===== config.mk =====
export PLATFORM = asap7
export DESIGN_NAME = hilo_muldiv_ctrl
export DESIGN_NICKNAME = d
export VERILOG_FILES = /design/src/rtl/hilo_muldiv_ctrl.sv
export SDC_FILE = /design/constraint.sdc
export NUM_CORES = 1
export LEC_CHECK = 0
export BUFFER_PORTS_ARGS = -buffer_cell BUFx2_ASAP7_75t_R
export CAP_MARGIN = 20
export CORE_MARGIN = 1
export CORE_UTILIZATION = 30
export CORNER = TC
export DETAILED_ROUTE_END_ITERATION = 8
export PLACE_DENSITY = 0.47
export SLEW_MARGIN = 15
export SYNTH_ARGS = -nofsm -noshare
export SYNTH_HDL_FRONTEND = slang
export SYNTH_SLANG_ARGS = --single-unit

===== constraint.sdc =====
# times in ps, capacitances in fF
create_clock -name Clk -period 930 [get_ports Clk]
set_clock_uncertainty 20 [all_clocks]
set_input_delay 46.5 -clock Clk [delete_from_list [all_inputs] [get_ports Clk]]
set_output_delay 46.5 -clock Clk [all_outputs]
set_load 2 [all_outputs]

===== src/rtl/hilo_muldiv_ctrl.sv =====
// Iterative 32-step multiply / restoring-divide sequencer that owns the HI/LO write ports.
// Optional macro HILO_EARLY_TERM_EN: multiply stops once the remaining multiplier bits are zero.
module hilo_muldiv_ctrl #(
    parameter int ITER = 32
) (
    input  logic        Clk,
    input  logic        Reset,
    input  logic        Start,
    input  logic [2:0]  Op,
    input  logic [31:0] OperandA,
    input  logic [31:0] OperandB,
    input  logic        ReadHiLo,
    output logic        Busy,
    output logic        Stall,
    output logic        Done,
    output logic        HiWriteEnable,
    output logic        LoWriteEnable,
    output logic [31:0] HiDataOut,
    output logic [31:0] LoDataOut,
    output logic [2:0]  DebugState
);

    typedef enum logic [2:0] {
        S_IDLE  = 3'd0,
        S_MUL   = 3'd1,
        S_DIV   = 3'd2,
        S_FIX   = 3'd3,
        S_WRITE = 3'd4
    } state_t;

    localparam logic [5:0] LAST = 6'(ITER - 1);

    state_t      r_state, w_next;
    logic [5:0]  r_cnt;
    logic [63:0] r_acc;
    logic [63:0] r_mcand;
    logic [31:0] r_opb;
    logic        r_neg_res, r_neg_rem, r_bzero, r_is_div;
    logic        r_mt_op, r_wr_hi, r_wr_lo;
    logic [31:0] r_hi_data, r_lo_data;

    // Start is a valid whose implicit ready is (state == IDLE); a Start seen in any other state is dropped.
    logic w_accept_md, w_accept_mt;
    assign w_accept_md = Start && (r_state == S_IDLE) && !Op[2];
    assign w_accept_mt = Start && (r_state == S_IDLE) && (Op[2:1] == 2'b10);

    logic        w_a_neg, w_b_neg;
    logic [31:0] w_a_mag, w_b_mag;
    assign w_a_neg = !Op[0] && OperandA[31];
    assign w_b_neg = !Op[0] && OperandB[31];
    assign w_a_mag = w_a_neg ? -OperandA : OperandA;
    assign w_b_mag = w_b_neg ? -OperandB : OperandB;

    logic w_mul_early;
`ifdef HILO_EARLY_TERM_EN
    assign w_mul_early = (r_opb[31:1] == 31'd0);
`else
    assign w_mul_early = 1'b0;
`endif

    // Restoring divide step: r_acc[63:32] is the partial remainder, r_acc[31:0] dividend/quotient.
    logic [32:0] w_div_shift;
    logic [33:0] w_div_diff;
    logic [63:0] w_div_acc;
    assign w_div_shift = {r_acc[63:32], r_acc[31]};
    assign w_div_diff  = {1'b0, w_div_shift} - {2'b00, r_opb};
    assign w_div_acc   = w_div_diff[33] ? {w_div_shift[31:0], r_acc[30:0], 1'b0}
                                        : {w_div_diff[31:0], r_acc[30:0], 1'b1};

    logic [63:0] w_prod;
    logic [31:0] w_quo, w_rem, w_fix_hi, w_fix_lo;
    assign w_prod   = r_neg_res ? -r_acc : r_acc;
    assign w_quo    = r_bzero ? 32'hFFFF_FFFF : (r_neg_res ? -r_acc[31:0] : r_acc[31:0]);
    assign w_rem    = r_neg_rem ? -r_acc[63:32] : r_acc[63:32];
    assign w_fix_hi = r_is_div ? w_rem : w_prod[63:32];
    assign w_fix_lo = r_is_div ? w_quo : w_prod[31:0];

    always_ff @(posedge Clk) begin
        if (Reset) r_state <= S_IDLE;
        else       r_state <= w_next;
    end

    always_comb begin
        w_next = r_state;
        case (r_state)
            S_IDLE: begin
                if (w_accept_md)      w_next = Op[1] ? S_DIV : S_MUL;
                else if (w_accept_mt) w_next = S_WRITE;
            end
            S_MUL:   if (r_cnt == LAST || w_mul_early) w_next = S_FIX;
            S_DIV:   if (r_cnt == LAST) w_next = S_FIX;
            S_FIX:   w_next = S_WRITE;
            S_WRITE: w_next = S_IDLE;
            default: w_next = S_IDLE;
        endcase
    end

    always_comb begin
        Busy          = (r_state != S_IDLE) && !r_mt_op;
        Stall         = ReadHiLo && Busy;
        Done          = (r_state == S_WRITE);
        HiWriteEnable = (r_state == S_WRITE) && r_wr_hi;
        LoWriteEnable = (r_state == S_WRITE) && r_wr_lo;
    end

    always_ff @(posedge Clk) begin
        if (Reset) begin
            r_cnt     <= 6'd0;
            r_acc     <= 64'd0;
            r_mcand   <= 64'd0;
            r_opb     <= 32'd0;
            r_neg_res <= 1'b0;
            r_neg_rem <= 1'b0;
            r_bzero   <= 1'b0;
            r_is_div  <= 1'b0;
            r_mt_op   <= 1'b0;
            r_wr_hi   <= 1'b0;
            r_wr_lo   <= 1'b0;
            r_hi_data <= 32'd0;
            r_lo_data <= 32'd0;
        end else begin
            case (r_state)
                S_IDLE: begin
                    r_mt_op <= w_accept_mt;
                    if (w_accept_md) begin
                        r_cnt     <= 6'd0;
                        r_acc     <= Op[1] ? {32'd0, w_a_mag} : 64'd0;
                        r_mcand   <= {32'd0, w_a_mag};
                        r_opb     <= w_b_mag;
                        r_neg_res <= w_a_neg ^ w_b_neg;
                        r_neg_rem <= w_a_neg;
                        r_bzero   <= (OperandB == 32'd0);
                        r_is_div  <= Op[1];
                        r_wr_hi   <= 1'b1;
                        r_wr_lo   <= 1'b1;
                    end else if (w_accept_mt) begin
                        r_wr_hi <= !Op[0];
                        r_wr_lo <= Op[0];
                        if (Op[0]) r_lo_data <= OperandA;
                        else       r_hi_data <= OperandA;
                    end
                end
                S_MUL: begin
                    r_cnt   <= r_cnt + 6'd1;
                    if (r_opb[0]) r_acc <= r_acc + r_mcand;
                    r_mcand <= r_mcand << 1;
                    r_opb   <= r_opb >> 1;
                end
                S_DIV: begin
                    r_cnt <= r_cnt + 6'd1;
                    r_acc <= w_div_acc;
                end
                S_FIX: begin
                    r_hi_data <= w_fix_hi;
                    r_lo_data <= w_fix_lo;
                end
                default: ;
            endcase
        end
    end

    assign HiDataOut  = r_hi_data;
    assign LoDataOut  = r_lo_data;
    assign DebugState = r_state;

endmodule


; ---- Yosys cells after proc, flatten, opt, wreduce, memory -nomap -nowiden
; Cells that the tools add are included.
[op_classes]
add_sub_neg = 8
multipliers = 0
n_div = 0
order_cmp = 0
n_eq_ne = 14
shifts = 0
mux = 36
bitwise = 1
reduce_logical = 29
[ops]
columns = operator, n
row1 = $mux 32, 15
row2 = $mux 64, 5
row3 = $pmux 32 s2, 3
row4 = $pmux 64 s3, 1
row5 = $neg 32->32, 4
row6 = $pmux 64 s2, 1
row7 = $add 64x64->64, 1
row8 = $neg 64->64, 1
row9 = $sub 33x32->34, 1
row10 = $logic_not 32->1, 1
row11 = $ne 2x2->1 const B, 6
row12 = $pmux 6 s2, 1
row13 = $reduce_and 2->1, 5
row14 = $logic_and 1x1->1, 9
row15 = $mux 3, 3
row16 = $pmux 3 s3, 1
row17 = $reduce_and 4->1, 2
row18 = $reduce_bool 2->1, 4
row19 = $add 6x1->6 const B, 1
row20 = $eq 3x2->1 const B, 2
row21 = $eq 6x5->1 const B, 1
row22 = $mux 6, 1
row23 = $reduce_bool 3->1, 2
row24 = $mux 1, 4
row25 = 11 further kinds, 13
[word_totals]
reg_bits = 240
latchBits = 0
ramBits = 0
rom_bits = 0
out_inout_bits = 72
elab_cells = 102
mem_count = 0

; ---- Depth between registers and ports, before layout
; Gate-level depths: netlist (run 1).
[depth]
depth_word = 6
ltp_mapped = 13
ltp_nobuf = 13

; ---- Worst setup path after synthesis (run 1)
; No wires, ideal clock.
[synth_path]
kind = register to register
startpoint = reg r_acc[32]
endpoint = reg r_acc[50]
setup_time_ps = 20.4
arrival_time_ps = 438.7
required_ps = 889.6
setup_slack_ps = 450.8
path_stages_with_launch = 14
cell_sequence = DFFHQNx1 > BUFx2 > INVx1 > FAx1 > INVx1 > MAJx2 > AO221x1 > OA211x2 > AO21x1 > AO21x1 > AO221x1 > XOR2x2 > AO21x1 > AO221x1
[synth_via]
elab_chain_len = 3
word_cells_on_any_way = 5
cone_classes = add/sub (2) / mux (3)
[synth_rtl]
columns = item, line
row1 = from (decl), 35  ; logic [63:0] r_acc;
row2 = from (signal assigned), 127  ; r_acc <= Op[1] ? {32'd0, w_a_mag} : 64'd0;
row3 = from (signal assigned), 145  ; if (r_opb[0]) r_acc <= r_acc + r_mcand;
row4 = from (signal assigned), 151  ; r_acc <= w_div_acc;
row5 = $add 64x64->64 / $sub 33x32->34 (equally long branches), "145, 66"
row6 = "$mux 64, on equally long branches", "145, 67"
row7 = $pmux 64 s3 (*), 122  ; case (r_state)
; Mark *: on every way between the ends. The rest lies on a longest branch, timed or not. The select of a mux whose other input is x is not followed.
; A chain may end at the register's enable or synchronous reset.

; ---- Final worst setup path (run 1)
[layout_path]
startpoint = reg r_state[2], in the netlist DebugState[2]
endpoint = reg r_hi_data[27], in the netlist HiDataOut[27]
[layout_via]
elab_chain_len = 5
word_cells_on_any_way = 11
cone_classes = eq/ne (4) / mux (1) / reduce/logical (6)
[layout_rtl]
columns = item, line
row1 = from (decl), 33  ; state_t r_state, w_next;
row2 = from (signal assigned), 80  ; else r_state <= w_next;
row3 = $logic_not 3->1, "44, 45, 122"
row4 = $logic_and 1x1->1, "44, 45"
row5 = "$logic_and 1x1->1, on equally long branches", "45, 44"
row6 = $ne 2x2->1 (no line), --
row7 = $reduce_and 4->1 (no line), --
row8 = to (signal assigned), 140  ; else r_hi_data <= OperandA;
row9 = to (signal assigned), 154  ; r_hi_data <= w_fix_hi;
row10 = to (decl), 40  ; logic [31:0] r_hi_data, r_lo_data;
; Parallel ways exist; a longest one is shown, timed or not.

==> results of run 1 <==
kinds of logic (layout without fill, tap and decap cells):
group | after synthesis | count (layout)
compound gates | 1060 | 1060
fa+ha+maj | 52 | 52
simple gates | 903 | 903
buf+inv | 427 | 483
xor+xnor | 309 | 309
flops | 240 | 240
metrics by stage:
| stage | setup WS [ps] | total power [W] | util | instance area, um2 |
|---|---|---|---|---|
| after CTS | 294 | 0.00242 | 0.319 | 378 |
| final | 286 | 0.00242 | 0.320 | 378 |
| after global routing | 268 | 0.00251 | 0.320 | 378 |
| after detailed placement | 297 | 0.00213 | 0.307 | 363 |
| after global placement | 290 | 0.00214 | 0.306 | 362 |
| after floorplan | 451 | 0.00190 | - | 358 |
worst register-to-register path, stage delays in order, from the launching register on:
cell      delay (ps)
DFFHQNx1          69
AND3x1            84
NAND2x1           40
NOR2x1            17
BUFx3             70
NOR2x1            59
NOR2x1            45
AO21x1           126
OR3x1             52
OA21x2            21
OA211x2           26
timing repair:
action	CTS	global route
setup buffers	0	0
hold buffers	98	0
hold endpoints to repair	119	0
power by group through the flow:
stage	combinational, W	sequential (W)	clock (W)
2_1_floorplan	0.00142	0.000483	0
3_3_place_gp	0.00155	0.000589	0
3_5_place_dp	0.00154	0.000589	0
4_1_cts	0.00156	0.000578	0.000287
5_1_grt	0.00162	0.000586	0.000297
6_report	0.00156	0.000580	0.000283
worst paths after layout:
check,startpoint,to
min,OperandA[8],HiDataOut[8]
max,DebugState[2],HiDataOut[27]
min reg2reg,HiDataOut[5],HiDataOut[5]
max reg2reg,DebugState[2],HiDataOut[27]
per-layer routing:
| layer | global-route usage | part of all wire | routed length [um] |
|---|---|---|---|
| M2 | 0.259 | 0.46 | 5270 |
| M4 | 0.0222 | 0.077 | 886 |
| M6 | 0 | 0 | 0 |
| M5 | 0.0106 | 0.013 | 152 |
| M3 | 0.187 | 0.45 | 5220 |
| M7 | 0 | 0 | 0 |
flip-flops by register name, indices dropped and copies added, names as in the netlist:
signal and flops:
LoDataOut 32, r_acc 64, r_is_div 1, r_wr_lo 1, r_mt_op 1, r_neg_rem 1
r_bzero 1, DebugState 3, HiDataOut 32, r_wr_hi 1, r_cnt 6, r_mcand 64
r_opb 32, r_neg_res 1
cell type report:
cell class	instances	area, um2	share of cell area
Tap cell	318	9.27	0.0245
Sequential cell	240	70.0	0.185
Clock buffer	25	6.40	0.0169
Clock inverter	7	1.43	0.00378
Multi-Input combinational cell	2324	262	0.693
Inverter	183	8.05	0.0213
Timing Repair Buffer	268	20.9	0.0553
cells in the final DEF, fill, tap and decap left out, types with 5 or more instances in the layout:
| cell | netlist | routed |
|---|---|---|
| AND2x2 | 199 | 199 |
| AND3x1 | 104 | 104 |
| AND4x1 | 83 | 83 |
| AND5x1 | 20 | 20 |
| AO21x1 | 256 | 255 |
| AO221x1 | 42 | 42 |
| AO22x1 | 28 | 28 |
| AO31x2 | 10 | 10 |
| AO32x1 | 13 | 13 |
| AOI211x1 | 40 | 40 |
| AOI21x1 | 41 | 41 |
| AOI221x1 | 6 | 6 |
| AOI22x1 | 12 | 12 |
| BUFx16f | 0 | 16 |
| BUFx2 | 244 | 242 |
| BUFx3 | 0 | 18 |
| BUFx6f | 0 | 8 |
| DFFHQNx1 | 240 | 239 |
| INVx1 | 183 | 182 |
| MAJx2 | 50 | 50 |
| NAND2x1 | 145 | 145 |
| NAND3x1 | 9 | 9 |
| NOR2x1 | 114 | 114 |
| NOR3x1 | 8 | 8 |
| OA211x2 | 109 | 109 |
| OA21x2 | 318 | 318 |
| OA222x2 | 5 | 5 |
| OA22x2 | 63 | 63 |
| OA31x2 | 9 | 9 |
| OAI21x1 | 50 | 50 |
| OAI22x1 | 50 | 50 |
| OR2x2 | 78 | 78 |
| OR3x1 | 110 | 110 |
| OR4x1 | 23 | 23 |
| OR5x1 | 9 | 9 |
| XNOR2x2 | 203 | 203 |
| XOR2x2 | 105 | 105 |
==> summary by stage, run 1 <==
Outcome
The flow ran to the end, and the final reports show no timing, DRC or antenna violations.

Finish
From synthesis to final layout, the design area changed by 5.67%. Fill cells in the final layout number 5697. The count of placed standard cells in the final layout, fillers left out is 3365. The layout net count is 3108.

The ratio of cells with drive above 1 in the final layout is 0.479. The number of antenna diodes in the final layout is 0.

STA
Setup total negative slack on the finished layout was measured at 0 ps. The hold violation total from the final report is 0. The highest achievable clock rate is 1.55 GHz.

The routed design could run at a clock period as short as 644 ps. The final-layout worst hold slack is 5.88 ps. The count of pins over their slew limit was 0.

Setup violations remaining at the end of the flow were counted as 0. Setup repair after global routing left no endpoint under its margin. The relative slew slack is 0.221. Dividing the final minimum period by the clock period gives 0.692. The transition at the pin with the smallest max-transition slack is 249 ps.

Logic synthesis
The register area share after synthesis is 0.196. In this run the mean area of a mapped cell was 0.120 um2. After synthesis, the cell types taking the most area are DFFHQNx1 (20%), XNOR2x2 (9.1%), OA21x2 (9.1%). The number of warnings issued by yosys is 1. The number of flip-flops and latches in the synthesized netlist is 240. In the synthesized netlist the dominant register cell turns out to be DFFHQNx1. Of the total synthesized cell area, the portion taken by AND, OR, NAND and NOR gates is 0.231. DFFHQNx1 takes more of the synthesized area than any other cell. The dominant combinational cell family by area after synthesis is compound AO/OA/AOI/OAI gates. Of the total synthesized cell area, the portion taken by full adders, half adders and majority gates is 0.0195. The area share of the largest cell type after synthesis is 0.196.

In the synthesized netlist the async set-or-reset flop fraction comes to 0. Synthesis handed over a netlist of 2991 instances. The post-synthesis cell area is 358 um2. The most common cell in the synthesized netlist is OA21x2.

The area fraction in compound gates after synthesis is 0.343. Counting every net in the synthesized netlist gives 3064. The netlist uses 40 different library cells.

The xor-xnor portion of the synthesized cell area is 0.139. The commonest cells after synthesis are OA21x2 (318), AO21x1 (256), BUFx2 (244).

Power
The power density over the cells is 6400 nW/um2. The worst-case vdd ir drop is 2.22 mV. The share of total power dissipated in combinational logic is 0.644.

The proportion of total power due to net switching is 0.437. The power share of the clock group is 0.117. The analysis attributes to cell leakage a power of 352 nW. Internal power comes to 0.00136 W. The analysis attributes to net switching a power of 0.00106 W. The portion of total power attributed to sequential cells is 0.239.

Routing
In the routed design, unresolved DRC markers number 0. The starting DRC count in detailed routing is 661. For this block, the routed nets add up to 11.5 mm of wire. The vias per cell is 8.55. The number of optimization iterations in the first detailed-route pass is 4. The count of nets left with antenna violations after detail routing is 0. Detailed routing inserted a total of 28800 vias. After detailed routing, the average wire length per cell comes to 3.43 um.

Clocking
The later pin in the worst-skew pair is clocked with a latency of 94 ps. The tree is rooted in a BUFx8. In this run the number of H-tree levels came out at 1.

The number of clock buffers added by TritonCTS is 18. The post-cts sizing count is 0. For this design, the sink count on the clock tree is 240.

Clock-pin slew was measured on the worst setup and hold paths at 18 ps. In this run the deepest clock path goes through 3 buffers. The TritonCTS clock tree is done.

Hold path
The min-delay analysis places its worst path in the category in -> reg. The number of instances on the worst hold path is 3.

Die
The core region is 1180 um2. The placement row count is 127. The floorplan step set the die height to 36.5 um.

The boundary pin count is 143. The area of the die is 1340 um2. The initial utilization of the core area, before any placement, comes to 0.302.

The die is 36.5 um wide.

Critical path
The critical path goes through AND3x1 -> NAND2x1 -> NOR2x1 -> BUFx3 -> NOR2x1 -> NOR2x1 -> AO21x1 -> OR3x1 -> OA21x2 -> OA211x2. Across all register-to-register paths, the minimum setup slack is 286 ps. In this design, the largest share of critical-path delay is due to simple AND/OR/NAND/NOR gates. STA classifies the critical path endpoint as a register.

By instance count, the cell type seen most on the critical path is NOR2x1. STA puts the critical path data required time at 986 ps. For this run, the slowest stage of the critical path takes 123 ps.

The critical path start-end classification is reg -> reg. The number of gates on the worst path with buffers counted is 10. The worst setup path is launched from a register. The maximum fanout along the worst path is 56. The count of buffer and inverter cells on the critical path is 1. The data arrival time at the worst-slack endpoint is 700 ps. The number of cells on the worst reg-to-reg path is 10. Among all stages on the critical path, the largest delay is contributed by AO21x1.

Flow run
Across the run, the number of max-cap violations was 0.

Global routing
The wire length of the first global-routing pass is 16.2 mm. The pin count of the biggest net entering global routing is 134. Summed over all layers, the global routing overflow is 0. The via count of the first global-routing pass was 24800. The overall track demand over capacity in global routing is 0.0987.

Place
The count of port buffers added during placement is 142. The placer's final routability congestion estimate is 0.614. Including well taps, the total number of placed cells is 3234. Once detailed placement completed, the half-perimeter wirelength came to 8.80 mm.
No activity file was read; power rests on OpenSTA's default activity.
==> inputs of run 2 (changes only) <==
==> constraint.sdc (replaced) <==
# times in ps, capacitances in fF
create_clock -name Clk -period 600 [get_ports Clk]
set_clock_uncertainty 20 [all_clocks]
set_input_delay 30 -clock Clk [delete_from_list [all_inputs] [get_ports Clk]]
set_output_delay 30 -clock Clk [all_outputs]
set_load 2 [all_outputs]
==> run 2 against run 1 <==
Sequential power up 43%. Utilization up 0.84 points. Via count up 3.4%. Maximum frequency up 25%. Register-to-register slack worse by 200 ps. Die area unchanged. Power up 57%. Cell area up 2.6%. Clock power up 53%. Non-clock buffer count up 135. Sequential cell count unchanged. Largest cell class unchanged. Largest power group unchanged.
==> summary by stage, run 2 (same netlist as run 1, synthesis figures left out) <==
Outcome
Outcome: finished, final reports clean (unchanged).

Power
The portion of total power attributed to sequential cells was 0.218 (was 0.239). The internal power component is 0.00214 W (was 0.00136 W). The leakage power total is 365 nW (was 352 nW). The power consumption is 0.00379 W (was 0.00242 W). The combinational group share of total power is 0.668 (was 0.644). The power spent charging and discharging nets is 0.00165 W (was 0.00106 W). The worst-case vdd ir drop is 3.41 mV (was 2.22 mV).

The proportion of total power due to net switching was 0.435 (was 0.437). The power share of the clock group is 0.114 (was 0.117). The power density over the cells was 9780 nW/um2 (was 6400 nW/um2).

Routing
The wire length the detailed router placed on M2 came to 5.37 mm (was 5.27 mm). The vias per cell is 8.49 (was 8.55). The number of vias after detailed routing is 29700 (was 28800). The routed length per placed instance was 3.36 um (was 3.43 um).

The starting DRC count in detailed routing was 627 (was 661). The residual DRC count came to 0 (unchanged). The total wirelength of the detailed-routed design is 11.8 mm (was 11.5 mm). The number of optimization iterations in the first detailed-route pass is 5 (was 4). The routed wire length on M3 was 5.21 mm (was 5.22 mm). The routed length on M4 is 961 um (was 886 um). The count of nets left with antenna violations after detail routing is 0 (unchanged).

STA
The final period utilization is 0.859 (was 0.692). The highest achievable clock rate is 1.94 GHz (was 1.55 GHz). The relative slew slack is 0.173 (was 0.221). The clock period minus final worst setup slack was 515 ps (was 644 ps). The count of pins over their slew limit is 0 (unchanged).

The hold violation total from the final report came to 0 (unchanged). The setup total negative slack is 0 ps (unchanged). The transition at the pin with the smallest max-transition slack came to 264 ps (was 249 ps).

The count of final setup violators is 0 (unchanged). RSZ-0062 raised after global routing: no (unchanged).

Clocking
The number of sinks on the clock net is 240 (unchanged). The clock buffer count from CTS came to 18 (unchanged). The clock latency of the later-clocked register in the worst-skew pair is 96 ps (was 94 ps). The buffer type at the clock tree root was BUFx8 (unchanged). The post-cts sizing count is 0 (unchanged). The maximum level of the CTS H-tree is 1 (unchanged). The buffer count from post-CTS setup fixing was 0 (unchanged). The clock transition at the registers of the reported paths was 17 ps (was 18 ps). The largest buffer count on any clock path is 3 (unchanged). The TritonCTS clock tree was done (unchanged). The number of buffers added to fix hold violations after cts came to 183 (was 98).

Place
The total half-perimeter wirelength after legalization and detailed placement came to 8.97 mm (was 8.80 mm). The placer's final routability congestion estimate is 0.609 (was 0.614). The count of port buffers added during placement is 142 (unchanged).

Die
The boundary pin count is 143 (unchanged). The initial standard-cell utilization of the core is 0.302 (unchanged). The placement row count is 127 (unchanged). The overall die width is 36.5 um (unchanged). The placeable core area came to 1180 um2 (unchanged). The area of the die is 1340 um2 (unchanged).

The height of the chip is 36.5 um (unchanged).

Global routing
The via count of the first global-routing pass came to 25300 (was 24800). The wire length of the first global-routing pass is 16.5 mm (was 16.2 mm). The pin count of the biggest net entering global routing was 133 (was 134).

The leftover overflow at the end of global routing is 0 (unchanged). The overall track demand over capacity in global routing came to 0.101 (was 0.0987).

Critical path
The critical path start-end classification is reg -> reg (unchanged). The maximum fanout along the worst path is 5 (was 56). The element type at the critical path end is a register (unchanged).

The critical path required time is 663 ps (was 986 ps). The data arrival time at the worst-slack endpoint is 578 ps (was 700 ps). The category of the worst setup path launch point is a register (unchanged).

Finish
The number of antenna diodes was 0 (unchanged). The layout net count is 3243 (was 3108). Most frequent cells in the layout: BUFx2 (328), OA21x2 (318), AO21x1 (255) (was OA21x2 (318), AO21x1 (255), BUFx2 (242)).

Largest registers: r_acc x64, r_mcand x64 (unchanged). The signed area change from the synthesized netlist to the final layout was 8.44% (was 5.67%). The commonest non-fill, non-tap cell in the layout is BUFx2 (was OA21x2).

The ratio of cells with drive above 1 in the final layout is 0.502 (was 0.479).

Flow run
The max-capacitance violation count is 0 (unchanged).

Hold path
The class of the tightest hold or removal check is in -> reg (unchanged).
[run 2: cell count changes in the layout (fill, tap and decap cells not counted), sizes merged]
cell	delta
BUF	+133
INV	+2
[run 2: through the flow]
stage	instance area (um2)	utilization	hold slack (ps)	cells	setup slack (ps)
4_1_cts	388	0.328	0.210	3500	85.9
6_report	388	0.328	2.63	3500	84.7
5_1_grt	388	0.328	2.85	3500	72.0
3_3_place_gp	367	0.310	38.2	3285	88.2
3_5_place_dp	367	0.310	38.5	3285	89.8
2_1_floorplan	358	-	20.0	2991	121
[run 2: final timing paths]
check                startpoint            end  slack (ps)  depth (start not counted)
setup / recovery     r_mcand[1]      r_acc[52]          85                         12
hold reg to reg   HiDataOut[22]  HiDataOut[22]          38                          1
hold / removal            Op[2]       r_is_div           3                          4
setup reg to reg     r_mcand[1]      r_acc[52]          85                         12
[run 2: area by class of cell]
type	count	area [um2]
Timing Repair Buffer	403	31.0
Sequential cell	240	70.0
Clock buffer	23	6.07
Multi-Input combinational cell	2324	262
Inverter	183	8.05
Fill cell	5804	795
Clock inverter	9	1.63
Tap cell	318	9.27
[run 2: power by group through the flow]
stage,Sequential (W),Combinational [W],Clock (W)
final,0.000829,0.00253,0.000432
after global routing,0.000837,0.00264,0.000453
after CTS,0.000827,0.00253,0.000440
after detailed placement,0.000844,0.00250,0
after global placement,0.000844,0.00250,0
after floorplan,0.000749,0.00220,0
[run 2: worst max-delay path, cell delays in order (launching register included)]
cell and delay [ps]:
DFFHQNx1 67, INVx1 24, FAx1 31, MAJx2 36, MAJx2 34, OA221x2 40
OA221x2 42, OAI21x1 28, AO21x1 48, NOR2x1 21, OR5x1 47, OA211x2 37
AO21x1 25
[run 2: routing by layer]
metal / GRT usage / vias to the layer above / part of all wire
M5: 0.0130 / 2 / 0.017
M6: 0 / 0 / 0.000085
M1: - / 11000 / -
M2: 0.267 / 17100 / 0.46
M7: 0 / - / 0
M3: 0.188 / 1510 / 0.44
M4: 0.0220 / 118 / 0.082
